<file path="config.mk">
export PLATFORM = asap7
export DESIGN_NAME = plab4_net_router_input_ctrl_arb_tdm
export DESIGN_NICKNAME = d
export VERILOG_FILES = /design/src/rtl/plab4_net_router_input_ctrl_arb_tdm.sv
export SDC_FILE = /design/constraint.sdc
export NUM_CORES = 1
export LEC_CHECK = 0
export BUFFER_PORTS_ARGS = -buffer_cell BUFx2_ASAP7_75t_R
export CORE_AREA = 1 1 5.1 5.3
export CORNER = TC
export CTS_CLUSTER_DIAMETER = 8
export CTS_CLUSTER_SIZE = 40
export DETAILED_ROUTE_END_ITERATION = 10
export DIE_AREA = 0 0 6.1 6.3
export GPL_TIMING_DRIVEN = 0
export PLACE_DENSITY = 0.56
export SYNTH_ARGS = -nofsm -noshare
export SYNTH_HDL_FRONTEND = slang
export SYNTH_SLANG_ARGS = --single-unit
export TNS_END_PERCENT = 100
</file>
<file path="constraint.sdc">
# times in ps, capacitances in fF
create_clock -name clk -period 190 [get_ports clk]
set_input_delay 9.5 -clock clk [delete_from_list [all_inputs] [get_ports clk]]
set_output_delay 9.5 -clock clk [all_outputs]
set_load 2 [all_outputs]
</file>
<file path="src/rtl/plab4_net_router_input_ctrl_arb_tdm.sv">
// Per-domain input-control arbiter: picks one domain's head flit each cycle and
// routes it onto the 3-port switch-allocator request vector (TDM or RR-with-lock).
//
// state              | meaning
// tdm                | mode 0: owner = cur_dom, slot_cnt free-runs, cur_dom steps at wrap
// idle   (!lock_vld) | mode 1: owner = first valid domain searching up from rr_ptr
// locked (lock_vld)  | mode 1: owner pinned to lock_dom until it fires or drops val
module plab4_net_router_input_ctrl_arb_tdm #(
  parameter int         p_router_id    = 0,
  parameter int         p_num_routers  = 8,
  parameter int         p_num_domains  = 2,
  parameter int         p_slot_cycles  = 4,
  parameter int         p_mode         = 0,
  parameter logic [2:0] p_default_reqs = 3'b010,
  localparam int        c_dest_nbits   = $clog2(p_num_routers),
  localparam int        c_dom_nbits    = (p_num_domains > 2) ? $clog2(p_num_domains) : 1
) (
  input  logic                                 clk,
  input  logic                                 reset,
  input  logic [p_num_domains*c_dest_nbits-1:0] dest,
  input  logic [p_num_domains-1:0]             in_val,
  output logic [p_num_domains-1:0]             in_rdy,
  output logic [2:0]                           reqs,
  input  logic [2:0]                           grants,
  output logic [c_dom_nbits-1:0]               domain
);

  localparam int c_slot_nbits = (p_slot_cycles > 2) ? $clog2(p_slot_cycles) : 1;

  localparam logic [c_dest_nbits-1:0] c_id   = c_dest_nbits'(p_router_id);
  localparam logic [c_dest_nbits:0]   c_n    = (c_dest_nbits+1)'(p_num_routers);
  localparam logic [c_dest_nbits:0]   c_half = (c_dest_nbits+1)'(p_num_routers / 2);

  logic [c_slot_nbits-1:0] slot_cnt, slot_cnt_next;
  logic [c_dom_nbits-1:0]  cur_dom, cur_dom_next;
  logic [c_dom_nbits-1:0]  rr_ptr, rr_ptr_next;
  logic                    lock_vld, lock_vld_next;
  logic [c_dom_nbits-1:0]  lock_dom, lock_dom_next;

  logic [c_dom_nbits-1:0]  owner;
  logic [c_dest_nbits-1:0] owner_dest;
  logic                    fire;

  // Ring route: shortest direction east for up to half the ring, west otherwise.
  function automatic logic [2:0] route(input logic [c_dest_nbits-1:0] d);
    logic [c_dest_nbits:0] hops;
    hops = '0;
    if (d == c_id) begin
      route = p_default_reqs;
    end else begin
      if (d >= c_id) hops = {1'b0, d} - {1'b0, c_id};
      else           hops = {1'b0, d} + c_n - {1'b0, c_id};
      route = (hops <= c_half) ? 3'b100 : 3'b001;
    end
  endfunction

  function automatic logic [c_dom_nbits-1:0] dom_inc(input logic [c_dom_nbits-1:0] d);
    dom_inc = (int'(d) >= p_num_domains - 1) ? '0 : d + 1'b1;
  endfunction

  function automatic logic [c_dom_nbits-1:0] rr_pick(
    input logic [p_num_domains-1:0] v,
    input logic [c_dom_nbits-1:0]   ptr
  );
    int   idx;
    logic found;
    rr_pick = ptr;
    found   = 1'b0;
    for (int i = 0; i < p_num_domains; i++) begin
      idx = int'(ptr) + i;
      if (idx >= p_num_domains) idx = idx - p_num_domains;
      if (!found && v[idx]) begin
        rr_pick = c_dom_nbits'(idx);
        found   = 1'b1;
      end
    end
  endfunction

  always_ff @(posedge clk or negedge reset) begin
    if (!reset) begin
      slot_cnt <= '0;
      cur_dom  <= '0;
      rr_ptr   <= '0;
      lock_vld <= 1'b0;
      lock_dom <= '0;
    end else begin
      slot_cnt <= slot_cnt_next;
      cur_dom  <= cur_dom_next;
      rr_ptr   <= rr_ptr_next;
      lock_vld <= lock_vld_next;
      lock_dom <= lock_dom_next;
    end
  end

  always_comb begin
    slot_cnt_next = slot_cnt;
    cur_dom_next  = cur_dom;
    rr_ptr_next   = rr_ptr;
    lock_vld_next = lock_vld;
    lock_dom_next = lock_dom;
    if (p_mode == 0) begin
      // Slot advance ignores traffic entirely so domains cannot perturb each other.
      if (int'(slot_cnt) >= p_slot_cycles - 1) begin
        slot_cnt_next = '0;
        cur_dom_next  = dom_inc(cur_dom);
      end else begin
        slot_cnt_next = slot_cnt + 1'b1;
      end
    end else begin
      if (lock_vld && !in_val[lock_dom]) begin
        lock_vld_next = 1'b0;
      end else if (fire) begin
        rr_ptr_next   = dom_inc(owner);
        lock_vld_next = 1'b0;
      end else if (!lock_vld && (|reqs)) begin
        lock_vld_next = 1'b1;
        lock_dom_next = owner;
      end
    end
  end

  always_comb begin
    owner = '0;
    if (p_mode == 0)   owner = cur_dom;
    else if (lock_vld) owner = lock_dom;
    else               owner = rr_pick(in_val, rr_ptr);
    // Ownership is pinned to domain 0 while reset is held, independent of mode.
    if (!reset) owner = '0;

    owner_dest = dest[int'(owner)*c_dest_nbits +: c_dest_nbits];
    reqs       = in_val[owner] ? route(owner_dest) : 3'b000;
    fire       = |(reqs & grants);
    in_rdy     = fire ? (p_num_domains'(1) << owner) : '0;
    domain     = owner;
  end

endmodule

</file>
# --- Word level (Yosys, flattened, before mapping) ---
# Cells that the tools add are included.
totals:
  ff_bits: 3
  inputBits: 13
  output_inout_bits: 6
  elab_cells: 23
classes:
  add_sub_neg: 2
  mul: 1
  order_cmp: 4
  shift: 2
  mux: 9
  bitwise_logic: 1
  n_reduce_logical: 2
ops:
  columns: ["cell", "count"]
  rows:
  - ["$mux 3", 3]
  - ["$shiftx 6x4->3", 1]
  - ["$mux 1", 4]
  - ["$mux 2", 2]
  - ["$and 3x3->3", 1]
  - ["$le 3x3->1 const B", 1]
  - ["$logic_not 3->1", 1]
  - ["$mul 1x2->3 const B", 1]
  - ["$reduce_or 3->1", 1]
  - ["$add 2x1->2 const B", 1]
  - ["$ge 2x2->1 const B", 1]
  - ["$lt 1x2->1 const B", 1]
  - ["$shl 1x1->2 const A", 1]
  - ["$add 1x1->1 const B", 1]
  - ["$ge 1x1->1 const B", 1]

# --- Depth between registers and ports, before layout ---
# Gate-level depths: netlist of run 1.
depth:
  depth_word: 10
  mapped_depth: 6
  depth_no_buf: 6

# --- Least setup slack after synthesis of run 1 ---
# No wires, ideal clock.
synth_path:
  kind: "reg-to-output"
  from: "reg cur_dom"
  to: "out reqs[2]"
  t_arrival_ps: 191.9
  t_required_ps: 180.5
  path_slack_ps: -11.4
  path_stages_with_launch: 6
  n_path_buf: 0
  path_cell_list: "DFFASRHQNx1 > INVx4 > AND3x1 > AO21x1 > XNOR2x2 > AND2x2"
synth_via:
  elab_chain_len: 7
  elab_cells_between_ends: 10
  cone_classes: "mul (1); order compare (1); shift (1); mux (6); reduce/logical (1)"
synth_rtl:
  columns: ["element", "line_no", "source"]
  rows:
  - ["start, declared", "35", "logic [c_dom_nbits-1:0] cur_dom, cur_dom_next;"]
  - ["start signal, assigned", "88", "cur_dom <= cur_dom_next;"]
  - ["$mux 1 *", "128", "if (!reset) owner = '0;"]
  - ["$mul 1x2->3", "130", "owner_dest = dest[int'(owner)*c_dest_nbits +: c_dest_nbits];"]
  - ["$shiftx 6x4->3", "130", null]
  - ["$le 3x3->1", "53", "route = (hops <= c_half) ? 3'b100 : 3'b001;"]
  - ["$mux 3", "53", null]
  - ["$mux 3", "48", "if (d == c_id) begin"]
  - ["$mux 3 *", "131", "reqs = in_val[owner] ? route(owner_dest) : 3'b000;"]
  - ["end, declared", "23", "output logic [2:0] reqs,"]
# Every way passes the cells marked *; elsewhere a longest branch is shown, timed or not. The select of a mux whose other input is x is not followed.

# --- Worst setup path after layout of run 1 ---
layout_path:
  from: "reg cur_dom"
  to: "out in_rdy[0]"
layout_via:
  elab_chain_len: 10
  elab_cells_between_ends: 14
  cone_classes: "mul (1); order compare (1); shift (2); mux (7); bitwise (1); reduce/logical (2)"
layout_rtl:
  columns: ["element", "line_no", "source"]
  rows:
  - ["$mux 1 *", "128", null]
  - ["$mul 1x2->3", "130", null]
  - ["$shiftx 6x4->3", "130", null]
  - ["$le 3x3->1", "53", null]
  - ["$mux 3", "53", null]
  - ["$mux 3", "48", null]
  - ["$mux 3", "131", null]
  - ["$and 3x3->3", "132", "fire = |(reqs & grants);"]
  - ["$reduce_or 3->1", "132", null]
  - ["$mux 2 *", "133", "in_rdy = fire ? (p_num_domains'(1) << owner) : '0;"]
  - ["end, declared", "22", "output logic [p_num_domains-1:0] in_rdy,"]
# Marked as above.

==> key figures, run 1 <==
Finish
  • FF/Latch Area: approximately 1.1 µm²
  • Fillcell total: between 90 and 100
  • Share of cells above drive strength 1: 0.6714
  • Area Overhead vs Synth: 73.85%
  • Post-Layout Cell Count: 100
  • Multi-input gate area: 3.485 µm²
  • Layout Nets: 84
  • Fin util: 0.5084
  • ANT cells: 0

Timing
  • Max Clock Skew: 1.377 ps
  • Worst slew margin: 0.8570
  • Final Setup Violations: 6
  • RSZ-0062 raised after global routing: yes
  • Fin. Hold Viols: 0
  • Final worst-path cycle share: 1.297
  • Minimum clock period: around 250 ps
  • Total negative setup slack: -293.3 ps
  • Final slew viol count: 0
  • Fmax: between 4000 and 5000 MHz
  • Final WS setup: -56.42 ps
  • Worst Tran Pin Value: approximately 46 ps

Synthesis
  • YS warnings: 1
  • Post-synth top area share: 0.2371
  • Cells after Synth: 39
  • Distinct cells, synth: 17
  • Largest cells by area after synthesis: DFFASRHQNx1 24%, XNOR2x2 13%, AND3x1 7.3%, NOR2x1 7.3%, OA21x2 6.4%
  • Sequential element share of the synthesized area: 0.2371
  • Syn Std Cell Area: roughly 4.8 µm²
  • Yosys reg bits: 3
  • Yosys top cell by area: DFFASRHQNx1
  • Syn Area/Cell: 0.1230 µm²

Clock tree
  • Root Buffer: BUFx2
  • CTS H-tree lvls: 1
  • CTS tree: built
  • Total CTS buffers: 3
  • Clock tree buffer depth: 2
  • Clk Latency, worst-skew pair: 34 ps
  • Clock slew at reported path FFs: between 9 and 10 ps
  • CTS Sinks: 3

Outcome
  • Status: finished, violations left
  • Violated checks: setup timing

Detailed routing
  • DRT iter0 DRCs: 1
  • # DRC: 0
  • Antenna Nets Post-Route: 0
  • Wirelength per Cell: ~0.9 µm
  • Vias/cell: approximately 4.5
  • TritonRoute pass-1 iters: 2
  • Final wirelength: approximately 92 µm
  • DR vias: 447

Critical path
  • Max FO, Critical Path: 5
  • Critical R2R Capture: cur_dom
  • Worst setup endpoint: in_rdy[0]
  • Crit end category: output port
  • Worst Reg-to-Reg Cells: 2
  • Crit path kind: register to output port
  • CP arrival: 237 ps
  • Required time worst endpoint: 181 ps
  • CP startpoint kind: register
  • Flop2flop setup slack: 48 ps
  • Crit path launch: cur_dom
  • Reg-to-Reg Start: cur_dom

Die
  • Die area: 38.43 µm²
  • Die H: between 6 and 7 µm
  • Num ports: 19
  • Starting Density: 0.2925
  • Die X: 6.100 µm
  • CORE AREA: ~16 µm²
  • Rows: 15

Min path
  • Hold WC Path Type: primary input to asynchronous set/reset pin

Run
  • Max_cap viols: 0

Power
  • Leakage: roughly 8.1 nW
  • VDD IR max: between 0.002 and 0.0025 V
  • PwrDens: 7900 nW/µm²

Place
  • Input/output buffers: 18
  • Post-placement cell count: 89
  • RD Place Congestion: between 0.4 and 0.5
  • Dpl hpwl: a little under 80 µm

GRT
  • Remaining Overflow, GRT: 0
  • Number of global-route vias before repair: 457
  • Global Route Usage Sum: 0.03193
  • Largest net degree at the start of global routing: 6
  • First-pass GRT wire length: 157 µm
[critical path: stages, from the launching register on]
cell         delay (ps)
DFFASRHQNx1          70
INVx4                17
NAND2x2              14
INVx2                14
OA21x2               23
NOR2x1               11
OA211x2              32
BUFx3                20
[report_power, final]
part	switching, mW	total, mW	internal, mW
clock network	0.00922	0.0302	0.0209
logic	0.00945	0.0228	0.0133
registers	0	0.0130	0.0130
[sequential cells by signal, summed over array words and instances (netlist names)]
register,count
cur_dom,1
slot_cnt,2
[repair_timing]
action | 4_1_cts | 5_1_grt
hold buffers | 2 | 0
setup endpoints to repair | 6 | 6
hold endpoints to repair | 3 | 0
resized for setup | 11 | 1
pin swaps | 5 | 1
setup buffers | 5 | 0
[cell usage in the layout, fill, tap and decap left out]
master / netlist / layout
NAND2x2: 1 / 1
DFFASRHQNx1: 3 / 3
BUFx3: 0 / 7
OA21x2: 3 / 3
AND2x4: 0 / 1
AO21x2: 0 / 1
INVx2: 2 / 2
INVx4: 1 / 1
XNOR2x2: 4 / 4
AND4x1: 1 / 1
BUFx2: 0 / 18
AND3x1: 4 / 4
OA211x2: 2 / 2
AO21x1: 3 / 2
BUFx6f: 0 / 4
NAND2x1: 3 / 3
XOR2x2: 1 / 1
OR4x1: 1 / 1
NOR2x1: 4 / 4
AND2x2: 3 / 2
AOI21x1: 2 / 2
TIEHIx1: 1 / 3
[routing by layer]
metal  GRT usage  up-vias  wire length, µm
M1             -      191                -
M2       0.06039      220               31
M3       0.05207       24               40
M4       0.01835       12               11
M5       0.02938        0                9
M6             0        0                0
M7             0        -                0
[cell type report]
| type | instances | area share |
|---|---|---|
| Multi-Input combinational cell | 32 | 0.4178 |
| Tap cell | 30 | 0.1049 |
| Sequential cell | 3 | 0.1364 |
| Inverter | 3 | 0.02448 |
| Timing Repair Buffer | 25 | 0.2657 |
| Clock buffer | 4 | 0.03497 |
| Tie cell | 3 | 0.01573 |
[per-stage QoR]
stage | cell area, µm² | hold slack, ps | power [mW] | worst slack [ps]
6_report | 8.340 | 7.437 | 0.06588 | -56.42
5_1_grt | 8.340 | 8.727 | 0.06838 | -63.90
4_1_cts | 8.281 | 7.068 | 0.06622 | -56.21
3_5_place_dp | 7.130 | 7.703 | 0.03337 | -35.71
3_3_place_gp | 7.130 | 7.519 | 0.03334 | -35.62
2_1_floorplan | 4.943 | -11.66 | 0.02481 | -11.00
[worst min path at each step]
stage,start,endpoint,slack (ps),depth (start not counted)
floorplan,reset,cur_dom,-12,0
finish,reset,cur_dom,7,3
CTS,reset,slot_cnt[0],7,3
global route,reset,slot_cnt[0],9,3
global placement,reset,slot_cnt[0],8,1
detailed placement,reset,slot_cnt[1],8,1
[synth_stat cells]
master / count
AND3x1: 4
NOR2x1: 4
XNOR2x2: 4
AND2x2: 3
AO21x1: 3
DFFASRHQNx1: 3
NAND2x1: 3
OA21x2: 3
AOI21x1: 2
INVx2: 2
OA211x2: 2
AND4x1: 1
INVx4: 1
NAND2x2: 1
OR4x1: 1
TIEHIx1: 1
XOR2x2: 1
[kinds of logic after synthesis]
logic type	after synthesis	share of synthesized area
AOI/OAI and AO/OA	10	0.2158
and+or+nand+nor	17	0.3283
buffers and inverters	3	0.04255
xor gates and xnor gates	5	0.1672
DFF	3	0.2371
other	1	0.009119
Note: power is estimated with default switching activity, not from simulation.
==> run 2, diff against run 1 <==
--- a/config.mk
+++ b/config.mk
@@ -5,7 +5,9 @@
 export SDC_FILE = /design/constraint.sdc
 export NUM_CORES = 1
 export LEC_CHECK = 0
+export ABC_AREA = 1
 export BUFFER_PORTS_ARGS = -buffer_cell BUFx2_ASAP7_75t_R
+export CAP_MARGIN = 20
 export CORE_AREA = 1 1 5.1 5.3
 export CORNER = TC
 export CTS_CLUSTER_DIAMETER = 8
@@ -13,7 +15,8 @@
 export DETAILED_ROUTE_END_ITERATION = 10
 export DIE_AREA = 0 0 6.1 6.3
 export GPL_TIMING_DRIVEN = 0
-export PLACE_DENSITY = 0.56
+export PLACE_DENSITY = 0.61
+export RECOVER_POWER = 100
 export SYNTH_ARGS = -nofsm -noshare
 export SYNTH_HDL_FRONTEND = slang
 export SYNTH_SLANG_ARGS = --single-unit
==> key figures, run 2 <==
Outcome
  • Violated checks: setup timing
  • Status: finished, violations left

GRT
  • Number of global-route vias before repair: 432 (-5.5%)
  • Largest net degree at the start of global routing: 7 (+1)
  • Remaining Overflow, GRT: 0 (unchanged)
  • First-pass GRT wire length: 156 µm (-0.64%)
  • Global Route Usage Sum: 0.03097 (-0.0009558)

Critical path
  • CP max stage delay: 58 ps (-12 ps)
  • Slowest CP cell: DFFASRHQNx1
  • CP arrival: 261 ps (+24 ps)
  • Max FO, Critical Path: 6 (+1)
  • Crit path cell chain: BUFx6f, INVx5, NAND2x2, NAND2x1, NAND2x2, NAND3x1, NOR2x1, NOR2x1, AOI21x1, BUFx3
  • Crit path kind: register to output port
  • Worst path top cell family by delay: simple AND/OR/NAND/NOR gates
  • Crit end category: output port
  • CP startpoint kind: register
  • Required time worst endpoint: 181 ps (about the same)
  • Buffers and inverters on the worst path: 3 (unchanged)

Finish
  • Max FFs per register: 2 (unchanged)
  • Layout Nets: 93 (+11%)
  • Fillcell total: 109 (+11%)
  • Fin area: 8.748 µm² (+4.9%)
  • ANT cells: 0 (unchanged)
  • Top Registers: slot_cnt (2), cur_dom (1)
  • Largest register by flop count: slot_cnt
  • Fin util: 0.5333 (+0.02489)
  • Share of cells above drive strength 1: 0.4810 (-0.1904)
  • Commonest non-fill, non-tap cell in the layout: BUFx2
  • Area Overhead vs Synth: 57.48%
  • Post-Layout Cell Count: 109 (+9.0%)
  • FF/Latch Area: 1.137 µm² (unchanged)
  • Multi-input gate area: 3.572 µm² (+2.5%)
  • Most frequent cells in the layout: 19 x BUFx2, 11 x INVx1, 8 x BUFx3

Place
  • Dpl hpwl: 81 µm (+2.8%)
  • RD Place Congestion: 0.4745 (+0.94%)
  • Place WS: -49.60 ps (-13.89 ps)
  • Post-placement cell count: 99 (+11%)
  • Placed Area: 7.829 µm² (+9.8%)
  • Input/output buffers: 18 (unchanged)

Die
  • Die H: 6.300 µm (unchanged)
  • Starting Density: 0.3387 (+0.04621)
  • Num ports: 19 (unchanged)
  • Die area: 38.43 µm² (unchanged)
  • CORE AREA: 16.40 µm² (unchanged)
  • Die X: 6.100 µm (unchanged)
  • Rows: 15 (unchanged)

Clock tree
  • Clk Latency, worst-skew pair: 33 ps (about the same)
  • Clock tree buffer depth: 2 (unchanged)
  • CTS Sinks: 3 (unchanged)
  • Root Buffer: BUFx2
  • CTS tree: built
  • Clock slew at reported path FFs: 9 ps (about the same)
  • Total CTS buffers: 3 (unchanged)
  • CTS H-tree lvls: 1 (unchanged)

Synthesis
  • Syn Std Cell Area: 5.555 µm² (+16%)
  • Syn Area/Cell: 0.1134 µm² (-7.8%)
  • Sequential element share of the synthesized area: 0.2047 (-0.03236)
  • Synth async-reset ratio: 1.000 (unchanged)
  • YS warnings: 1 (unchanged)
  • Cells after Synth: 49 (+26%)
  • Yosys top cell by area: DFFASRHQNx1
  • Dominant synthesized flop cell: DFFASRHQNx1
  • Leading cell types by count after synthesis: 11 x INVx1, 6 x NAND2x1, 6 x NOR2x1, 6 x OAI21x1
  • Yosys reg bits: 3 (unchanged)
  • Post-synth top area share: 0.2047 (-0.03236)
  • Largest cells by area after synthesis: DFFASRHQNx1 20%, OAI21x1 13%, NAND2x1 9.4%, NOR2x1 9.4%, INVx1 8.7%
  • Count leader, synth: INVx1
  • Distinct cells, synth: 15 (-2)

Power
  • Combinational Power Share: 0.336 (-0.009)
  • PwrDens: 7391 nW/µm² (-6.4%)
  • Clock power share: 0.464 (+0.006)
  • Part of the power in registers: 0.200 (+0.003)
  • Pint: 0.04387 mW (-7.1%)
  • Leakage: 7.491 nW (-7.5%)
  • Switching Fraction: 0.3214 (+0.03793)
  • VDD IR max: 0.002555 V (+2.4%)
  • Pwr Total: 0.06466 mW (-1.9%)
  • Net Sw Power: 0.02078 mW (+11%)

Timing
  • Final Setup Violations: 5 (-1)
  • Final slew viol count: 0 (unchanged)
  • Max Clock Skew: 1.123 ps (-0.2540 ps)
  • Hold Slack: 8.254 ps (+0.8171 ps)
  • Minimum clock period: 270.0 ps (+23.58 ps)
  • Fmax: 3704 MHz (-8.7%)
  • RSZ-0062 raised after global routing: yes
  • Final worst-path cycle share: 1.421 (+0.1241)
  • Fin. Hold Viols: 0 (unchanged)
  • Worst Tran Pin Value: 38.58 ps (-7.189 ps)
  • Worst slew margin: 0.8794 (+0.02247)
  • Final WS setup: -80.00 ps (-23.58 ps)
  • Total negative setup slack: -314.7 ps (-21.38 ps)

Detailed routing
  • DR WL M3: 37 µm (-7.5%)
  • # DRC: 0 (unchanged)
  • TritonRoute pass-1 iters: 2 (unchanged)
  • Antenna Nets Post-Route: 0 (unchanged)
  • DR vias: 448 (+0.22%)
  • Routed M4 length: 14 µm (+27%)
  • Vias/cell: 4.110 (-8.1%)
  • Final wirelength: 90 µm (-2.2%)
  • Wirelength per Cell: 0.8257 µm (-10%)
  • DRT iter0 DRCs: 1 (unchanged)
  • WL M2: 30 µm (-3.2%)

Min path
  • Hold WC Path Type: primary input to asynchronous set/reset pin

Run
  • Max_cap viols: 0 (unchanged)
==> run 2: cells by family (layout without fill, tap and decap cells) <==
logic type             count (synthesis)  after routing  synth area share
other                                  1              3          0.007874
flip-flops                             3              3            0.2047
XOR/XNOR                               2              2           0.05774
AO/OA/AOI/OAI                          9              9            0.1890
AND/OR/NAND/NOR                       20             20            0.3963
buffers and inverters                 14             42            0.1444
==> run 2: final timing paths <==
check                             from           to  slack (ps)  cells past startpoint
hold / removal                   reset  slot_cnt[0]           8                      3
hold reg to reg            slot_cnt[0]  slot_cnt[0]          55                      0
min in group clk           slot_cnt[0]  slot_cnt[0]          55                      0
max in group asynchronous        reset  slot_cnt[1]         164                      3
setup reg to reg               cur_dom      cur_dom          35                      4
setup / recovery               cur_dom    in_rdy[1]         -80                     10
==> run 2: area by class of cell <==
cell class                      instances  area share
Clock buffer                            4     0.03333
Buffer                                  1     0.01667
Timing Repair Buffer                   24      0.2217
Tie cell                                3     0.01500
Multi-Input combinational cell         31      0.4083
Tap cell                               30      0.1000
Sequential cell                         3      0.1300
Inverter                               13     0.07500
==> run 2: power groups by stage <==
| stage | sequential, mW | combinational (mW) | clock (mW) |
|---|---|---|---|
| after CTS | 0.0130 | 0.0214 | 0.0304 |
| after global routing | 0.0129 | 0.0228 | 0.0315 |
| after floorplan | 0.0131 | 0.0121 | 0 |
| final | 0.0130 | 0.0217 | 0.0300 |
| after detailed placement | 0.0131 | 0.0201 | 0 |
| after global placement | 0.0131 | 0.0200 | 0 |
==> run 2: metal layers <==
metal,track usage,share of wire,up-vias
M7,0,0,-
M6,0,0,0
M5,0.02176,0.067,0
M4,0.02179,0.16,12
M3,0.04963,0.41,24
M2,0.06250,0.33,212
M1,-,-,200
==> run 2: tightest hold or removal path: cells and delay by family <==
family | cells | cell delay (ps)
buf+inv | 3 | 58
==> run 2: repair_timing <==
item	in CTS	in global routing
setup buffers	2	2
setup endpoints to repair	5	5
gates resized for setup	5	1
hold buffers	2	0
hold endpoints to repair	3	0
pin swaps	1	1
==> run 3, diff against run 2 <==
--- a/config.mk
+++ b/config.mk
@@ -17,6 +17,7 @@
 export GPL_TIMING_DRIVEN = 0
 export PLACE_DENSITY = 0.61
 export RECOVER_POWER = 100
+export SETUP_SLACK_MARGIN = 20.0
 export SYNTH_ARGS = -nofsm -noshare
 export SYNTH_HDL_FRONTEND = slang
 export SYNTH_SLANG_ARGS = --single-unit
==> key figures, run 3 (synthesized netlist as in run 2, its figures left out) <==
Outcome
  • Status: finished, violations left
  • Violated checks: setup timing

GRT
  • First-pass GRT wire length: 156 µm (unchanged)
  • Remaining Overflow, GRT: 0 (unchanged)
  • M2 usage: 0.06250 (unchanged)
  • M4 Usage GRT: 0.02179 (unchanged)
  • Number of global-route vias before repair: 432 (unchanged)
  • M3 global-route usage: 0.04963 (unchanged)
  • Grt peak-use layer: M2
  • Global Route Usage Sum: 0.03097 (unchanged)
  • Largest net degree at the start of global routing: 7 (unchanged)

Critical path
  • Critical R2R Capture: cur_dom
  • Worst setup endpoint: in_rdy[1]
  • Worst Reg-to-Reg Cells: 4 (unchanged)
  • WP depth: 10 (unchanged)
  • Crit path launch: cur_dom
  • Required time worst endpoint: 181 ps (about the same)
  • CP startpoint kind: register
  • CP max stage delay: 58 ps (about the same)
  • Max FO, Critical Path: 6 (unchanged)
  • Reg-to-Reg Start: cur_dom
  • Crit path kind: register to output port
  • Flop2flop setup slack: 35 ps (about the same)
  • Crit path cell chain: BUFx6f, INVx5, NAND2x2, NAND2x1, NAND2x2, NAND3x1, NOR2x1, NOR2x1, AOI21x1, BUFx3
  • CP arrival: 260 ps (about the same)
  • Worst path top cell family by delay: simple AND/OR/NAND/NOR gates
  • Slowest CP cell: DFFASRHQNx1
  • Crit end category: output port
  • Buffers and inverters on the worst path: 3 (unchanged)

Timing
  • Fin. Hold Viols: 0 (unchanged)
  • Final WS setup: -79.97 ps (+0.03320 ps)
  • Final Setup Violations: 5 (unchanged)
  • Final worst-path cycle share: 1.421 (about the same)
  • Worst slew margin: 0.8794 (unchanged)
  • Minimum clock period: 270.0 ps (-0.03320 ps)
  • Total negative setup slack: -314.3 ps (+0.3450 ps)
  • Worst Tran Pin Value: 38.58 ps (unchanged)
  • RSZ-0062 raised after global routing: yes
  • Max Clock Skew: 1.123 ps (unchanged)
  • Final slew viol count: 0 (unchanged)
  • Fmax: 3704 MHz (about the same)

Die
  • Die X: 6.100 µm (unchanged)
  • Rows: 15 (unchanged)
  • CORE AREA: 16.40 µm² (unchanged)
  • Die area: 38.43 µm² (unchanged)
  • Num ports: 19 (unchanged)
  • Starting Density: 0.3387 (unchanged)
  • Die H: 6.300 µm (unchanged)

Finish
  • Largest register by flop count: slot_cnt
  • Commonest non-fill, non-tap cell in the layout: BUFx2
  • Share of cells above drive strength 1: 0.4810 (unchanged)
  • ANT cells: 0 (unchanged)
  • Fillcell total: 108 (-0.92%)
  • FF/Latch Area: 1.137 µm² (unchanged)
  • Multi-input gate area: 3.572 µm² (unchanged)
  • Fin util: 0.5342 (+0.0008890)
  • Area Overhead vs Synth: 57.74%
  • Most frequent cells in the layout: 18 x BUFx2, 11 x INVx1, 9 x BUFx3
  • Layout Nets: 93 (unchanged)
  • Max FFs per register: 2 (unchanged)
  • Top Registers: slot_cnt (2), cur_dom (1)

Detailed routing
  • # DRC: 0 (unchanged)
  • TritonRoute pass-1 iters: 2 (unchanged)
  • Antenna Nets Post-Route: 0 (unchanged)
  • DR vias: 450 (+0.45%)
  • Vias/cell: 4.128 (+0.45%)
  • Final wirelength: 89 µm (-1.1%)
  • Wirelength per Cell: 0.8165 µm (-1.1%)
  • DRT iter0 DRCs: 1 (unchanged)

Power
  • Combinational Power Share: 0.335 (about the same)
  • Part of the power in registers: 0.200 (about the same)
  • Clock power share: 0.464 (about the same)
  • Leakage: 7.563 nW (+0.95%)
  • VDD IR max: 0.002555 V (about the same)
  • PwrDens: 7377 nW/µm² (-0.19%)
  • Switching Fraction: 0.3213 (about the same)
  • Net Sw Power: 0.02077 mW (about the same)
  • Pint: 0.04387 mW (about the same)

Clock tree
  • CTS tree: built
  • Clock slew at reported path FFs: 9 ps (about the same)
  • CTS Sinks: 3 (unchanged)
  • Clk Latency, worst-skew pair: 33 ps (about the same)
  • Root Buffer: BUFx2
  • Total CTS buffers: 3 (unchanged)
  • CTS H-tree lvls: 1 (unchanged)
  • Clock tree buffer depth: 2 (unchanged)

Min path
  • Hold WC Path Type: primary input to asynchronous set/reset pin

Place
  • Dpl hpwl: 81 µm (unchanged)
  • Input/output buffers: 18 (unchanged)
  • RD Place Congestion: 0.4745 (unchanged)

Run
  • Max_cap viols: 0 (unchanged)
[run 3: changes by cell type in the layout (fill, tap and decap cells not counted)]
cell and change:
BUFx2 -1, BUFx3 +1
[run 3: metrics by stage]
step | cell area, µm² | hold slack [ps] | setup WS, ps | total power, mW | std cells
finish | 8.763 | 8.252 | -79.97 | 0.06464 | 109
global route | 8.763 | 8.644 | -91.86 | 0.06733 | 109
global placement | 7.829 | 7.664 | -49.08 | 0.03310 | 99
CTS | 8.529 | 8.097 | -81.85 | 0.06473 | 107
floorplan | 5.642 | -11.66 | -21.97 | 0.02521 | 51
detailed placement | 7.829 | 7.613 | -49.60 | 0.03319 | 99
[run 3: per-layer routing]
layer,routed length (µm),vias to the layer above,share of wire
M1,-,200,-
M2,31,212,0.35
M3,36,26,0.40
M4,14,12,0.16
M5,6,0,0.067
M6,0,0,0
M7,0,-,0
[run 3: area by class of cell]
cell class / count / share of cell area
inverters: 13 / 0.07488
well taps: 30 / 0.09983
flip-flops and latches: 3 / 0.1298
repair buffers: 24 / 0.2230
clock buffers: 4 / 0.03328
plain buffers: 1 / 0.01664
multi-input cells: 31 / 0.4077
tie cells: 3 / 0.01498
[run 3: power by group through the flow]
stage	registers [mW]	clock network [mW]	logic [mW]
after floorplan	0.0131	0	0.0121
after global placement	0.0131	0	0.0200
after detailed placement	0.0131	0	0.0201
after CTS	0.0130	0.0304	0.0214
after global routing	0.0129	0.0315	0.0228
final	0.0130	0.0300	0.0217
[run 3: how the worst min path moves through the flow]
stage | to | start
2_1_floorplan | cur_dom | reset
3_3_place_gp | slot_cnt[0] | reset
3_5_place_dp | slot_cnt[1] | reset
4_1_cts | slot_cnt[1] | reset
5_1_grt | cur_dom | reset
6_report | slot_cnt[0] | reset
[run 3: worst register-to-register path, delay by kind of cell, from the launching register on]
kind                      cells  stage delay, ps
DFF                           1              56
buffers and inverters         3              51
xor gates and xnor gates      1              31
[run 3: what timing repair did]
item / 4_1_cts / 5_1_grt
setup buffers: 2 / 2
endpoints found under the setup margin: 6 / 6
hold endpoints to repair: 3 / 0
pin swaps: 1 / 2
resized for setup: 6 / 1
hold buffers: 2 / 0
